## src/rtl/reaction_pkg.sv

```systemverilog
// Shared types and constants for the reaction-time target generator.
package reaction_pkg;

    typedef enum logic [1:0] {
        IDLE,
        DELAY,
        SHOW,
        DONE
    } state_t;

    localparam int PATTERN_W       = 8;
    localparam int LFSR_W          = 16;
    localparam int MATCH_GUARD_CYC = 2;

    // Fibonacci taps 16,14,13,11 expressed as bit positions 15,13,12,10
    localparam logic [LFSR_W-1:0] LFSR_TAPS = 16'hB400;

    function automatic logic [LFSR_W-1:0] lfsr_next(input logic [LFSR_W-1:0] s);
        return {s[LFSR_W-2:0], ^(s & LFSR_TAPS)};
    endfunction

endpackage

```

## src/rtl/reaction_target_gen_if.sv

```systemverilog
// Start/compare/score signal bundle between the button logic, compare block
// and score display. The generator uses the master view.
interface reaction_target_gen_if;
    import reaction_pkg::*;

    logic                 start;
    logic                 Match;
    logic [PATTERN_W-1:0] LED2;
    logic [15:0]          react_ms;
    logic                 done;
    logic                 timeout;
    logic                 busy;

    modport master (
        input  start, Match,
        output LED2, react_ms, done, timeout, busy
    );

    modport slave (
        output start, Match,
        input  LED2, react_ms, done, timeout, busy
    );

endinterface

```

## src/rtl/ms_tick_gen.sv

```systemverilog
// Millisecond tick generator: one-cycle pulse every TICK_DIV clocks,
// synchronous restart puts the phase back to the start of a period.
module ms_tick_gen #(
    parameter int TICK_DIV = 50000
) (
    input  logic clk,
    input  logic rst,
    input  logic i_restart,
    output logic o_tick
);

    localparam int CNT_W = (TICK_DIV > 1) ? $clog2(TICK_DIV) : 1;

    logic [CNT_W-1:0] r_cnt;
    logic             w_wrap;

    assign w_wrap = (r_cnt == CNT_W'(TICK_DIV - 1));
    assign o_tick = w_wrap;

    // Divider counter: wraps at TICK_DIV-1, restart forces zero
    always_ff @(posedge clk or posedge rst) begin
        if (rst) begin
            r_cnt <= '0;
        end else if (i_restart || w_wrap) begin
            r_cnt <= '0;
        end else begin
            r_cnt <= r_cnt + CNT_W'(1);
        end
    end

endmodule

```

## src/rtl/reaction_target_gen.sv

```systemverilog
// Reaction-time target generator: waits a pseudo-random delay, shows an LED
// pattern, then measures milliseconds until the compare block reports Match.
// Optional build macro REACTION_ONEHOT_PATTERN_EN: show a single lit LED.
module reaction_target_gen
    import reaction_pkg::*;
#(
    parameter int          TICK_DIV        = 50000,
    parameter int          MIN_DELAY_MS    = 1000,
    parameter int          DELAY_RAND_BITS = 10,
    parameter int          TIMEOUT_MS      = 9999,
    parameter logic [15:0] LFSR_SEED       = 16'hACE1
) (
    input  logic                  clk50M,
    input  logic                  rst,
    reaction_target_gen_if.master io
);

    state_t               r_state, w_state_nxt;
    logic [LFSR_W-1:0]    r_lfsr;
    logic                 r_start_q;
    logic                 w_start_rise;
    logic [15:0]          r_ms, w_ms_nxt;
    logic [15:0]          r_delay, w_delay_nxt;
    logic [15:0]          r_react, w_react_nxt;
    logic [1:0]           r_guard, w_guard_nxt;
    logic [PATTERN_W-1:0] r_led, w_led_nxt, w_pattern;
    logic                 r_done, w_done_nxt;
    logic                 r_timeout, w_timeout_nxt;
    logic                 r_busy, w_busy_nxt;
    logic                 w_tick, w_restart;

    ms_tick_gen #(.TICK_DIV(TICK_DIV)) u_tick (
        .clk       (clk50M),
        .rst       (rst),
        .i_restart (w_restart),
        .o_tick    (w_tick)
    );

    assign w_start_rise = io.start & ~r_start_q;

`ifdef REACTION_ONEHOT_PATTERN_EN
    assign w_pattern = PATTERN_W'(1) << r_lfsr[10:8];
`else
    assign w_pattern = (r_lfsr[15:8] == '0) ? PATTERN_W'(1) : r_lfsr[15:8];
`endif

    // Free-running LFSR and start edge history, independent of state
    always_ff @(posedge clk50M or posedge rst) begin
        if (rst) begin
            r_lfsr    <= LFSR_SEED;
            r_start_q <= 1'b0;
        end else begin
            r_lfsr    <= lfsr_next(r_lfsr);
            r_start_q <= io.start;
        end
    end

    // State and registered outputs
    always_ff @(posedge clk50M or posedge rst) begin
        if (rst) begin
            r_state   <= IDLE;
            r_ms      <= '0;
            r_delay   <= '0;
            r_react   <= '0;
            r_guard   <= '0;
            r_led     <= '0;
            r_done    <= 1'b0;
            r_timeout <= 1'b0;
            r_busy    <= 1'b0;
        end else begin
            r_state   <= w_state_nxt;
            r_ms      <= w_ms_nxt;
            r_delay   <= w_delay_nxt;
            r_react   <= w_react_nxt;
            r_guard   <= w_guard_nxt;
            r_led     <= w_led_nxt;
            r_done    <= w_done_nxt;
            r_timeout <= w_timeout_nxt;
            r_busy    <= w_busy_nxt;
        end
    end

    // Next-state and next-output decode
    always_comb begin
        w_state_nxt   = r_state;
        w_ms_nxt      = r_ms;
        w_delay_nxt   = r_delay;
        w_react_nxt   = r_react;
        w_guard_nxt   = r_guard;
        w_led_nxt     = r_led;
        w_done_nxt    = r_done;
        w_timeout_nxt = r_timeout;
        w_restart     = 1'b0;

        case (r_state)
            IDLE, DONE: begin
                if (w_start_rise) begin
                    w_state_nxt   = DELAY;
                    w_delay_nxt   = 16'(MIN_DELAY_MS) + 16'(r_lfsr[DELAY_RAND_BITS-1:0]);
                    w_ms_nxt      = '0;
                    w_react_nxt   = '0;
                    w_led_nxt     = '0;
                    w_done_nxt    = 1'b0;
                    w_timeout_nxt = 1'b0;
                    w_restart     = 1'b1;
                end
            end
            DELAY: begin
                if (w_tick) begin
                    if (r_ms + 16'd1 >= r_delay) begin
                        w_state_nxt = SHOW;
                        w_led_nxt   = w_pattern;
                        w_react_nxt = '0;
                        w_guard_nxt = '0;
                        w_restart   = 1'b1;
                    end else begin
                        w_ms_nxt = r_ms + 16'd1;
                    end
                end
            end
            SHOW: begin
                // Match beats a same-cycle tick, so the count is not bumped
                if (io.Match && (r_guard == 2'(MATCH_GUARD_CYC))) begin
                    w_state_nxt = DONE;
                    w_led_nxt   = '0;
                    w_done_nxt  = 1'b1;
                end else begin
                    if (r_guard != 2'(MATCH_GUARD_CYC)) begin
                        w_guard_nxt = r_guard + 2'd1;
                    end
                    if (w_tick) begin
                        if (r_react + 16'd1 >= 16'(TIMEOUT_MS)) begin
                            w_state_nxt   = DONE;
                            w_led_nxt     = '0;
                            w_done_nxt    = 1'b1;
                            w_timeout_nxt = 1'b1;
                            w_react_nxt   = 16'(TIMEOUT_MS);
                        end else begin
                            w_react_nxt = r_react + 16'd1;
                        end
                    end
                end
            end
            default: begin
                w_state_nxt = IDLE;
            end
        endcase

        w_busy_nxt = (w_state_nxt == DELAY) || (w_state_nxt == SHOW);
    end

    assign io.LED2     = r_led;
    assign io.react_ms = r_react;
    assign io.done     = r_done;
    assign io.timeout  = r_timeout;
    assign io.busy     = r_busy;

endmodule
```

## src/flat_wrapper.sv

```systemverilog
// flat-port wrapper written by rule: the top's interface ports become plain ports
module reaction_target_gen_flat import reaction_pkg::*;
#(
    parameter int          TICK_DIV        = 50000,
    parameter int          MIN_DELAY_MS    = 1000,
    parameter int          DELAY_RAND_BITS = 10,
    parameter int          TIMEOUT_MS      = 9999,
    parameter logic [15:0] LFSR_SEED       = 16'hACE1
)
  (clk50M, rst, io_start, io_Match, io_LED2, io_react_ms, io_done, io_timeout, io_busy);
  reaction_target_gen_if io_i ();
  input  logic clk50M;
  input  logic rst;
  input wire logic [$bits(io_i.start)-1:0] io_start;
  input wire logic [$bits(io_i.Match)-1:0] io_Match;
  output wire logic [$bits(io_i.LED2)-1:0] io_LED2;
  output wire logic [$bits(io_i.react_ms)-1:0] io_react_ms;
  output wire logic [$bits(io_i.done)-1:0] io_done;
  output wire logic [$bits(io_i.timeout)-1:0] io_timeout;
  output wire logic [$bits(io_i.busy)-1:0] io_busy;
  assign io_i.start = io_start;
  assign io_i.Match = io_Match;
  assign io_LED2 = io_i.LED2;
  assign io_react_ms = io_i.react_ms;
  assign io_done = io_i.done;
  assign io_timeout = io_i.timeout;
  assign io_busy = io_i.busy;
  reaction_target_gen #(.TICK_DIV(TICK_DIV), .MIN_DELAY_MS(MIN_DELAY_MS), .DELAY_RAND_BITS(DELAY_RAND_BITS), .TIMEOUT_MS(TIMEOUT_MS), .LFSR_SEED(LFSR_SEED)) u_core (.clk50M(clk50M), .rst(rst), .io(io_i));
endmodule
```

## config.mk

```make
export PLATFORM = ihp-sg13g2
export DESIGN_NAME = reaction_target_gen_flat
export DESIGN_NICKNAME = d
export VERILOG_FILES = /design/src/rtl/reaction_pkg.sv /design/src/rtl/reaction_target_gen_if.sv /design/src/rtl/ms_tick_gen.sv /design/src/rtl/reaction_target_gen.sv /design/src/flat_wrapper.sv
export SDC_FILE = /design/constraint.sdc
export NUM_CORES = 1
export LEC_CHECK = 0
export BUFFER_PORTS_ARGS = -buffer_cell sg13g2_buf_4
export CAP_MARGIN = 20
export CORE_MARGIN = 22
export CORE_UTILIZATION = 57
export CTS_CLUSTER_DIAMETER = 80
export CTS_CLUSTER_SIZE = 4
export DETAILED_ROUTE_END_ITERATION = 8
export GPL_TIMING_DRIVEN = 0
export PLACE_DENSITY = 0.78
export SYNTH_ARGS = -nofsm -noshare
export SYNTH_HDL_FRONTEND = slang
export SYNTH_HIERARCHICAL = 1
export SYNTH_SLANG_ARGS = --single-unit
```

## constraint.sdc

```tcl
create_clock -name clk50M -period 2 [get_ports clk50M]
set_input_delay 0.3 -clock clk50M [delete_from_list [all_inputs] [get_ports clk50M]]
set_output_delay 0.3 -clock clk50M [all_outputs]
set_load 0.01 [all_outputs]
```

### Word level (Yosys, flattened, before mapping)

Index checks and enable logic that the tools add are counted.

| storage, ports and cells | value |
|---|---|
| output and inout bits | 27 |
| word-level logic and storage cells | 98 |
| bits in registers | 96 |
| input port bits | 4 |

| cells by class | value |
|---|---|
| bitwise operators | 2 |
| order comparisons | 2 |
| add/subtract/negate cells | 5 |
| reductions and logical operators | 17 |
| muxes and demuxes | 42 |
| equal/unequal tests | 18 |

Operators with widths:

| kind | number |
|---|---|
| $mux 16 | 9 |
| $mux 8 | 7 |
| $add 16x1->16 const B | 3 |
| $pmux 16 s3 | 1 |
| $pmux 16 s2 | 1 |
| $pmux 8 s3 | 1 |
| $mux 2 | 10 |
| $reduce_and 5->1 | 4 |
| $eq 16x16->1 const B | 1 |
| $ge 16x14->1 const B | 1 |
| $ge 16x16->1 | 1 |
| $reduce_xor 16->1 | 1 |
| $add 10x10->11 const A | 1 |
| $ne 2x2->1 const B | 5 |
| $eq 2x2->1 const B | 4 |
| $logic_not 8->1 | 1 |
| $mux 1 | 8 |
| $ne 2x1->1 const B | 4 |
| $reduce_and 4->1 | 2 |
| $pmux 1 s2 | 3 |
| $pmux 2 s3 | 1 |
| $reduce_bool 2->1 | 3 |
| $eq 2x1->1 const B | 2 |
| $pmux 2 s2 | 1 |
| 10 further kinds | 11 |

### Depth between registers and ports, before layout

Gate-level depths: netlist of the first run.

| depth | value |
|---|---|
| word-level depth | 8 |
| depth in mapped cells | 15 |

### By module

Netlist of the first run, hierarchy kept.

Modules (own cells, without submodules):

| module | instances | cells an instance | seq. area each (um2) | area an instance (um2) |
|---|---|---|---|---|
| reaction_target_gen | 1 | 497 | 3576.2 | 7571.2 |
| ms_tick_gen | 1 | 86 | 783.8 | 1511.4 |

### Worst setup path before layout of the first run

No wires, ideal clock.

| path | value |
|---|---|
| path kind | reg-to-reg |
| from | register u_core.r_ms[2] |
| to | register u_core.u_tick.r_cnt[5] |
| path slack | 0.173 ns |
| period minus slack after synthesis | 1.827 ns |
| arrival time | 1.708 ns |
| cell stages (with the launch flop) | 16 |
| required time | 1.880 ns |
| cell sequence | dfrbpq_1 -> buf_8 -> and4_1 -> buf_8 -> nand3_1 -> a21oi_1 -> a21o_1 -> buf_1 -> buf_1 -> nor3_1 -> a21o_1 -> or2_1 -> inv_1 -> o21ai_1 -> buf_8 -> nor2_2 |

| on the way | value |
|---|---|
| longest elaborated chain between the ends | 7 |

RTL lines:

| item | line | text |
|---|---|---|
| from (decl) | reaction_target_gen.sv:22 | `logic [15:0] r_ms, w_ms_nxt;` |
| from (signal assigned) | reaction_target_gen.sv:72 | `r_ms <= w_ms_nxt;` |
| $add 16x1->16 | reaction_target_gen.sv:110 | `if (r_ms + 16'd1 >= r_delay) begin` |
| $ge 16x16->1 | reaction_target_gen.sv:110 |  |
| $mux 1 | reaction_target_gen.sv:110 |  |
| $mux 1 | reaction_target_gen.sv:109 | `if (w_tick) begin` |
| $pmux 1 s2 | reaction_target_gen.sv:95 | `case (r_state)` |
| named net u_core.w_restart | reaction_target_gen.sv:30 | `logic w_tick, w_restart;` |
| $logic_or 1x1->1 | ms_tick_gen.sv:24 | `end else if (i_restart \|\| w_wrap) begin` |
| $mux 16 | ms_tick_gen.sv:24 |  |
| to (signal assigned) | ms_tick_gen.sv:27 | `r_cnt <= r_cnt + CNT_W'(1);` |
| to (decl) | ms_tick_gen.sv:14 | `logic [CNT_W-1:0] r_cnt;` |

The timed path passes the listed nets, and every way through them passes these cells.
A chain may end at the register's enable or synchronous reset.

### Final worst setup path of the first run

| path | value |
|---|---|
| from | register u_core.r_ms[2] |
| to | register u_core.u_tick.r_cnt[12] |

The elaborated chain is that of the path after synthesis.

==> run_results.csv, run 1 <==
group,metric,value,unit
status,status,"finished with violations",
status,failed_checks,"fanout limit, setup timing",
synthesis,synth_compound_area_share,16.0,%
global_route,antenna_found_initial,0,
synthesis,yosys_warnings,5,
floorplanning,start_util,57.9,%
floorplanning,ios,31,
sta,fin_skew,3.21,ps
placed_design,placed_cell_area,9770,um^2
setup_path,crit_path_start_kind,"flop",
floorplanning,die_h,170,um
floorplanning,die_w,170,um
clock_network,cts_made_buffers,17,
synthesis,synth_seq_cells,89,
sta,final.period_utilization,103,%
synthesis,synthSimpleGateAreaFrac,24.6,%
clock_network,clockBufferDepth,2,
synthesis,synth_xor_area_share,3.52,%
synthesis,synth_ff_type,"dfrbpq_1",
layout,fin_area,10700,um^2
sta,period_needed,2050,ps
synthesis,synth_mux_area_share,0.999,%
layout,syn_to_final_growth,17.6,%
power,total_power,0.00553,W
layout,multiInputGateArea,4160,um^2
setup_path,cp_slowest_cell,"dfrbpq_2",
global_route,grt_overflow,0,
hold_path,hold_path.startpoint,"io_start",
floorplanning,rows,33,
route,ant_nets,0,
power,vdd_ir_drop_max,13.7,mV
power,leakagePower,385,nW
sta,worst_pin_slew,255,ps
synthesis,netlist_area,9080,um^2
setup_path,end_kind,"flop",
route,drt-initial-drc-count,278,
hold_path,hp-class,"in2reg",
floorplanning,dieArea,29000,um^2
layout,diodes,0,
setup_path,r2r_start,"u_core/r_ms[2]$_DFFE_PP0P_",
setup_path,r2r_setup_slack,-50,ps
setup_path,critPathKind,"reg2reg",
placed_design,gp_congestion,0.494,
clock_network,clock-sinks,89,
setup_path,crit_fanout,8,
clock_network,cts.htree.levels,4,
route,wl,17600,um
sta,grt_setup_unrepaired,"true",
power,cellPowerDensity,518,nW/um^2
sta,setup_ws,-50.5,ps
route,via_count,4647,
clock_network,clk_pin_slew,40,ps
hold_path,hold_end,"u_core/r_start_q$_DFF_PP0_",
clock_network,cts_root_buffer,"buf_4",
route,drtPass1Iterations,5,
route,wl_per_cell,25.1,um
sta,fmax,488,MHz
hold_path,hold_depth,1,
synthesis,synthDistinctLibCells,32,
setup_path,r2r_cells,16,
sta,drv_fanout,1,
setup_path,worst-path-buf-inv,6,
sta,slew_viol_final,0,
setup_path,cp.arrival,2270,ps
floorplanning,core-area,15700,um^2
setup_path,crit_family,"compound AO/OA/AOI/OAI gates",
setup_path,worstPathCellList,"buf_16 -> buf_2 -> nand3_1 -> xnor2_1 -> nor2_1 -> a221oi_1 -> buf_2 -> nor2_1 -> o21ai_1 -> a21o_2 -> or2_1 -> inv_1 -> o21ai_1 -> buf_8 -> buf_16 -> nor2_2",
clock_network,clock_latency,330,ps
sta,finalSetupViolations,12,
route,route.detailed.drc,0,
layout,drive_above_1_share,16.2,%
sta,hold_violations,0,
layout,fill_cells,756,
global_route,grt.total_usage,7.91,%
route,vias_per_cell,6.65,
setup_path,cp_data_required_time,2220,ps
synthesis,ys_seq_area_share,48.0,%
job,cap_viol_max_count,0,
sta,setup_tns,-457,ps
global_route,grt_max_degree,17,
layout,seq_area,4370,um^2
synthesis,netlist_instances,583,
synthesis,synth_comb_area_leader,"simple AND/OR/NAND/NOR gates",
setup_path,cp_slowest_stage_delay,220,ps
layout,nNetsFinal,698,
clock_network,cts_tree,"done",
placed_design,detailed_place_hpwl,12500,um
setup_path,r2r_end,"u_core/u_tick/r_cnt[12]$_DFF_PP0_",
placed_design,dpl_worst_slack,-833,ps
global_route,grt_pass1_vias,4534,
synthesis,avgSynthCellArea,15.6,um^2
floorplanning,nWellTaps,0,
sta,worst_hold_slack,61.5,ps
placed_design,port_buffers,28,
sta,max-slew-margin-rel,89.8,%
global_route,grt_pass1_wl,27100,um
per-layer routing:
layer	vias to the layer above	wire (um)	track usage, %
Metal1	2312	-	-
Metal3	195	7520	12.6
Metal5	-	44	0
Metal2	2131	9100	19.9
Metal4	9	893	0
report_power, final:
group          internal, W  switching (W)  total (W)
combinational     0.000793       0.000879    0.00167
clock             0.000613       0.000452    0.00107
sequential         0.00266       0.000139    0.00280
cells in the mapped netlist (all sizes together), types with 5 or more instances:
library cell   n  area [um^2]
a221oi        12          174
a22oi          9         97.6
o21ai         69          626
nand2         43          312
or2            6         54.4
dfrbpq        89         4360
nand2b        17          154
nor3          15          143
xor2           5         72.6
and2          10         90.7
nor2          56          450
and3          18          229
nand3         20          181
a21oi         44          399
xnor2         17          247
nor2b         16          145
buf           43          423
mux2           5         90.7
a21o          12          152
inv           36          196
nand4         11          120
and4           7          102
nor4          14          152
flip-flops by register name (all words and copies together), names as in the netlist:
signal	flops
u_core/u_tick/r_cnt	16
u_core/io.done	1
u_core/r_ms	16
u_core/io.timeout	1
u_core/io.LED2	8
u_core/r_guard	2
u_core/r_lfsr	16
u_core/r_delay	11
u_core/r_start_q	1
u_core/io.react_ms	14
u_core/r_state	2
u_core/io.busy	1
placed cells by master (no fill, tap or decap), types with 12 or more instances in the layout:
master    synthesis  routed
a21oi_1          44      42
a221oi_1         12      12
and3_1           18      17
buf_1            25      68
buf_2            12      22
buf_4             1      32
buf_8             5      26
dfrbpq_1         89      86
inv_1            36      43
nand2_1          43      42
nand2b_1         17      16
nand3_1          20      20
nor2_1           44      43
nor2_2           12      13
nor2b_1          16      16
nor4_1           14      13
o21ai_1          69      69
xnor2_1          17      17
repair_timing:
action                                 CTS  global route
endpoints found under the hold margin    0             0
hold buffers                             0             0
setup endpoints to repair               58            57
setup buffers                           15            19
gates resized for setup                 38            27
pin swaps                                8            24
worst max path at each step:
stage / start / endpoint / slack (ps) / cells after the start
floorplan: u_core/r_ms[2]$_DFFE_PP0P_ / u_core/u_tick/r_cnt[5]$_DFF_PP0_ / 170 / 15
global placement: rst / u_core/r_ms[5]$_DFFE_PP0P_ / -270 / 2
detailed placement: u_core/r_ms[2]$_DFFE_PP0P_ / u_core/u_tick/r_cnt[12]$_DFF_PP0_ / -830 / 19
CTS: u_core/r_ms[0]$_DFFE_PP0P_ / u_core/io.LED2[6]$_DFFE_PP0P_ / 10 / 14
global route: u_core/r_ms[2]$_DFFE_PP0P_ / u_core/u_tick/r_cnt[14]$_DFF_PP0_ / -120 / 16
finish: u_core/r_ms[2]$_DFFE_PP0P_ / u_core/u_tick/r_cnt[12]$_DFF_PP0_ / -50 / 16
final cells by class:
| class | count | area share [%] |
|---|---|---|
| Sequential cell | 89 | 40.9 |
| Multi-Input combinational cell | 414 | 39.0 |
| Timing Repair Buffer | 100 | 11.2 |
| Clock buffer | 17 | 3.67 |
| Buffer | 34 | 2.99 |
| Inverter | 36 | 1.83 |
| Clock inverter | 7 | 0.357 |
| Tie cell | 2 | 0.136 |
cells by family after synthesis:
logic type / after synthesis
AO/OA/AOI/OAI: 146
other: 1
AND/OR/NAND/NOR: 241
buffers and inverters: 79
flip-flops: 89
XOR/XNOR: 22
multiplexers: 5
per-stage QoR:
| step | utilization, % | std cells |
|---|---|---|
| 4_1_cts | 66.7 | 687 |
| 6_report | 68.1 | 699 |
| 3_3_place_gp | 60.5 | 612 |
| 5_1_grt | 68.1 | 699 |
| 2_1_floorplan | - | 584 |
| 3_5_place_dp | 62.3 | 650 |
No activity file was read; power rests on OpenSTA's default activity.
==> run 2: changes to the inputs <==
--- a/config.mk
+++ b/config.mk
@@ -14,6 +14,7 @@
 export DETAILED_ROUTE_END_ITERATION = 8
 export GPL_TIMING_DRIVEN = 0
 export PLACE_DENSITY = 0.78
+export SKIP_CTS_REPAIR_TIMING = 1
 export SYNTH_ARGS = -nofsm -noshare
 export SYNTH_HDL_FRONTEND = slang
 export SYNTH_HIERARCHICAL = 1
==> run_results.csv, run 2 (synthesized netlist as in run 1, its figures left out) <==
group,metric,value,unit
global_route,grt_overflow,0,
route,wl_per_cell,24.3,um
global_route,antenna_found_initial,0,
clock_network,clock-sinks,89,
power,cellPowerDensity,513,nW/um^2
sta,fin_skew,6.47,ps
clock_network,cts_root_buffer,"buf_4",
clock_network,clockBufferDepth,2,
layout,diodes,0,
floorplanning,ios,31,
placed_design,detailed_place_hpwl,12500,um
global_route,grt_pass1_wl,26700,um
sta,drv_fanout,1,
placed_design,dpl.cell_count,650,
job,cap_viol_max_count,0,
route,via_count,4599,
clock_network,cts_tree,"done",
setup_path,cp_data_required_time,2220,ps
placed_design,gp_congestion,0.494,
clock_network,cts.htree.levels,4,
setup_path,crit_path_start_kind,"flop",
global_route,grt.total_usage,7.76,%
clock_network,clock_latency,330,ps
setup_path,crit_fanout,8,
sta,fmax,495,MHz
floorplanning,die_h,170,um
layout,final_common_cell,"dfrbpq_1",
route,vias_per_cell,6.60,
layout,nNetsFinal,696,
setup_path,critPathKind,"reg2reg",
clock_network,clk_pin_slew,40,ps
route,drt-initial-drc-count,265,
route,route.detailed.drc,0,
layout,drive_above_1_share,16.4,%
status,status,"finished with violations",
clock_network,cts_made_buffers,17,
route,wl,17000,um
sta,worst_pin_slew,262,ps
sta,max-slew-margin-rel,89.5,%
layout,top_regs,"u_core/r_lfsr: 16 flops, u_core/r_ms: 16 flops, u_core/u_tick/r_cnt: 16 flops",
sta,slew_viol_final,0,
setup_path,cp.arrival,2240,ps
power,leakagePower,383,nW
layout,final_cells,697,
sta,setup_tns,-135,ps
floorplanning,rows,33,
floorplanning,start_util,57.9,%
floorplanning,nWellTaps,0,
route,ant_nets,0,
sta,setup_ws,-20.1,ps
power,vdd_ir_drop_max,12.5,mV
route,drtPass1Iterations,4,
sta,final.period_utilization,101,%
floorplanning,die_w,170,um
placed_design,port_buffers,28,
layout,final_cell_mix,"dfrbpq_1 (87), o21ai_1 (69), buf_1 (65)",
sta,hold_violations,0,
sta,period_needed,2020,ps
placed_design,dpl_worst_slack,-833,ps
layout,syn_to_final_growth,17.5,%
status,failed_checks,"fanout limit, setup timing",
setup_path,end_kind,"flop",
sta,finalSetupViolations,10,
floorplanning,core-area,15700,um^2
global_route,grt_max_degree,17,
power,total_power,0.00548,W
hold_path,hp-class,"in2reg",
global_route,grt_pass1_vias,4447,
floorplanning,dieArea,29000,um^2
-- run 2: per-layer routing --
layer | vias to the layer above | routed length [um] | global-route usage (%)
Metal4 | 4 | 801 | 0
Metal2 | 2109 | 8820 | 19.5
Metal1 | 2314 | - | -
Metal5 | - | 31 | 0
Metal3 | 172 | 7300 | 12.4
-- run 2: final cells by class --
type / instances / area [um^2]
Buffer: 39 / 385
Timing Repair Buffer: 93 / 1110
Tie cell: 2 / 14.5
Inverter: 36 / 196
Fill cell: 772 / 5020
Sequential cell: 89 / 4360
Multi-Input combinational cell: 414 / 4170
Clock buffer: 17 / 392
Clock inverter: 7 / 38.1
-- run 2: power by group --
part           internal (W)  switching [W]  total [W]
clock network      0.000613       0.000451    0.00106
registers           0.00265       0.000137    0.00279
logic              0.000774       0.000849    0.00162
total               0.00404        0.00144    0.00548
-- run 2: worst paths after layout --
kind	from	end	slack (ps)	cells past startpoint
max reg2reg	u_core/r_ms[1]$_DFFE_PP0P_	u_core/u_tick/r_cnt[13]$_DFF_PP0_	-20	17
min reg2reg	u_core/r_lfsr[1]$_DFF_PP0_	u_core/r_lfsr[2]$_DFF_PP0_	210	0
min in group asynchronous	rst	u_core/u_tick/r_cnt[7]$_DFF_PP0_	230	2
min	io_start	u_core/r_start_q$_DFF_PP0_	60	1
max in group asynchronous	rst	u_core/r_state[1]$_DFF_PP0_	1070	5
max	u_core/r_ms[1]$_DFFE_PP0P_	u_core/u_tick/r_cnt[13]$_DFF_PP0_	-20	17
-- run 2: stage by stage --
step | util, % | hold WS [ps] | instance area [um^2]
6_report | 68.0 | 59.8 | 10700
5_1_grt | 68.0 | 19.6 | 10700
4_1_cts | 65.0 | 48.4 | 10200
3_5_place_dp | 62.3 | 201 | 9770
3_3_place_gp | 60.5 | 196 | 9500
2_1_floorplan | - | 193 | 9090
-- run 2: worst max-delay path, stage by stage (launching register included) --
cell	delay [ps]
dfrbpq_1	210
buf_8	100
and4_2	190
buf_8	90
nand3_1	120
buf_2	120
buf_1	70
a21o_2	160
buf_8	90
buf_8	80
nor3_2	90
a21o_2	130
or2_2	80
inv_1	30
o21ai_1	90
buf_8	140
buf_16	80
nor2_2	30
==> run 3: changes to the inputs <==
--- a/config.mk
+++ b/config.mk
@@ -7,7 +7,7 @@
 export LEC_CHECK = 0
 export BUFFER_PORTS_ARGS = -buffer_cell sg13g2_buf_4
 export CAP_MARGIN = 20
-export CORE_MARGIN = 22
+export CORE_MARGIN = 20
 export CORE_UTILIZATION = 57
 export CTS_CLUSTER_DIAMETER = 80
 export CTS_CLUSTER_SIZE = 4
==> run_results.csv, run 3 (synthesized netlist as in run 1, its figures left out) <==
group,metric,value,unit
power,power.internal,0.00411,W
layout,top_regs,"u_core/r_lfsr: 16 flops, u_core/r_ms: 16 flops, u_core/u_tick/r_cnt: 16 flops",
global_route,grt_pass1_wl,27300,um
placed_design,gp_congestion,0.479,
global_route,grt-busiest-layer,"Metal2",
floorplanning,dieArea,27600,um^2
sta,drv_fanout,1,
sta,final.period_utilization,101,%
sta,hold_violations,0,
sta,worst_pin_slew,282,ps
power,cellPowerDensity,519,nW/um^2
sta,grt_setup_unrepaired,"true",
layout,final_common_cell,"dfrbpq_1",
power,power.share.clock,19.1,%
layout,final_cell_mix,"dfrbpq_1 (85), buf_1 (76), o21ai_1 (69)",
status,failed_checks,"fanout limit, setup timing",
clock_network,cts_tree,"done",
global_route,metal3_usage,12.9,%
global_route,grt_pass1_vias,4476,
setup_path,cp_data_required_time,2220,ps
layout,syn_to_final_growth,19.1,%
setup_path,r2r_setup_slack,-20,ps
power,sequentialPowerShare,49.9,%
floorplanning,die_h,166,um
floorplanning,start_util,59.7,%
hold_path,hp-class,"in2reg",
floorplanning,die_w,166,um
route,drtPass1Iterations,5,
setup_path,crit_fanout,8,
sta,finalSetupViolations,11,
floorplanning,nWellTaps,0,
floorplanning,rows,32,
power,vdd_ir_drop_max,11.2,mV
power,total_power,0.00561,W
clock_network,clk_pin_slew,40,ps
sta,setup_ws,-24.0,ps
sta,max-slew-margin-rel,88.7,%
clock_network,cts_root_buffer,"buf_4",
sta,fin_skew,7.55,ps
placed_design,detailed_place_hpwl,12700,um
global_route,grt.total_usage,8.22,%
power,sw_frac_of_total,26.8,%
setup_path,critPathKind,"reg2reg",
clock_network,clock_latency,340,ps
layout,drive_above_1_share,16.0,%
global_route,grt_overflow,0,
layout,diodes,0,
route,drt-initial-drc-count,282,
sta,fmax,494,MHz
global_route,use_metal2,20.8,%
sta,slew_viol_final,0,
setup_path,crit_path_start_kind,"flop",
global_route,grt_max_degree,17,
floorplanning,ios,31,
route,wl,17800,um
clock_network,clock-sinks,89,
route,via_count,4726,
setup_path,end_kind,"flop",
clock_network,cts_made_buffers,17,
route,ant_nets,0,
route,route.detailed.drc,0,
layout,nNetsFinal,704,
power,p_comb_share,31.1,%
placed_design,port_buffers,28,
route,vias_per_cell,6.70,
global_route,antenna_found_initial,0,
global_route,grt_use_metal4,0.0971,%
setup_path,cp.arrival,2240,ps
job,cap_viol_max_count,0,
sta,period_needed,2020,ps
power,p_sw,0.00150,W
clock_network,cts.htree.levels,4,
layout,fill_cells,704,
power,leakagePower,350,nW
floorplanning,core-area,15200,um^2
status,status,"finished with violations",
placed_design,dpl_worst_slack,-875,ps
clock_network,clockBufferDepth,2,
route,wl_per_cell,25.3,um
[run 3: cell count changes in the layout (fill, tap and decap cells not counted), sizes merged]
cell | previous run | this run
buf | 149 | 157
[run 3: critical path, cell delays in order, from the launching register on]
cell	delay (ps)
dfrbpq_2	210
buf_16	80
and4_1	160
buf_8	90
buf_16	70
nand3_1	110
buf_2	120
buf_1	70
o21ai_1	90
a22oi_1	120
buf_2	120
nor3_2	80
a21o_2	100
or2_2	100
inv_2	30
o21ai_1	100
buf_8	150
buf_16	80
nor2_2	30
[run 3: power by group through the flow]
stage	combinational [W]	sequential, W	clock (W)
after floorplan	0.000988	0.00278	0
after global placement	0.00123	0.00281	0
after detailed placement	0.00134	0.00281	0
after CTS	0.00135	0.00279	0.00109
after global routing	0.00186	0.00282	0.00116
final	0.00174	0.00280	0.00107
[run 3: path summary, 6_finish.rpt]
path | startpoint | cells past startpoint | to
min in group asynchronous | rst | 2 | u_core/u_tick/r_cnt[7]$_DFF_PP0_
worst max register to register | u_core/r_ms[1]$_DFFE_PP0P_ | 18 | u_core/u_tick/r_cnt[14]$_DFF_PP0_
worst min register to register | u_core/r_lfsr[2]$_DFF_PP0_ | 0 | u_core/r_lfsr[3]$_DFF_PP0_
worst min-delay path | io_start | 1 | u_core/r_start_q$_DFF_PP0_
worst max-delay path | u_core/r_ms[1]$_DFFE_PP0P_ | 18 | u_core/u_tick/r_cnt[14]$_DFF_PP0_
max in group asynchronous | rst | 5 | u_core/io.react_ms[6]$_DFFE_PP0P_
[run 3: area by class of cell]
cell class | count | area, um^2 | share of cell area [%]
clock inverters | 7 | 38.1 | 0.352
multi-input cells | 414 | 4160 | 38.5
flip-flops and latches | 89 | 4370 | 40.4
clock buffers | 17 | 392 | 3.62
tie cells | 2 | 14.5 | 0.134
plain buffers | 36 | 370 | 3.42
repair buffers | 104 | 1280 | 11.8
inverters | 36 | 198 | 1.83
[run 3: per-layer routing]
layer   wire length [um]  vias up  part of all wire (%)
Metal5                84        -                  0.47
Metal2              8990     2164                    50
Metal3              7620      221                    43
Metal4              1120       14                   6.3
Metal1                 -     2327                     -
[run 3: metrics by stage]
stage / hold WS, ps / area (um^2) / setup TNS, ps / cells / utilization (%)
after floorplan: 193 / 9090 / 0 / 584 / -
after global placement: 197 / 9500 / -23850 / 612 / 62.4
after detailed placement: 198 / 9770 / -26780 / 649 / 64.2
after CTS: 46.4 / 10200 / -28060 / 673 / 67.0
after global routing: 39.0 / 10800 / -2370 / 705 / 71.1
final: 65.7 / 10800 / -160 / 705 / 71.1
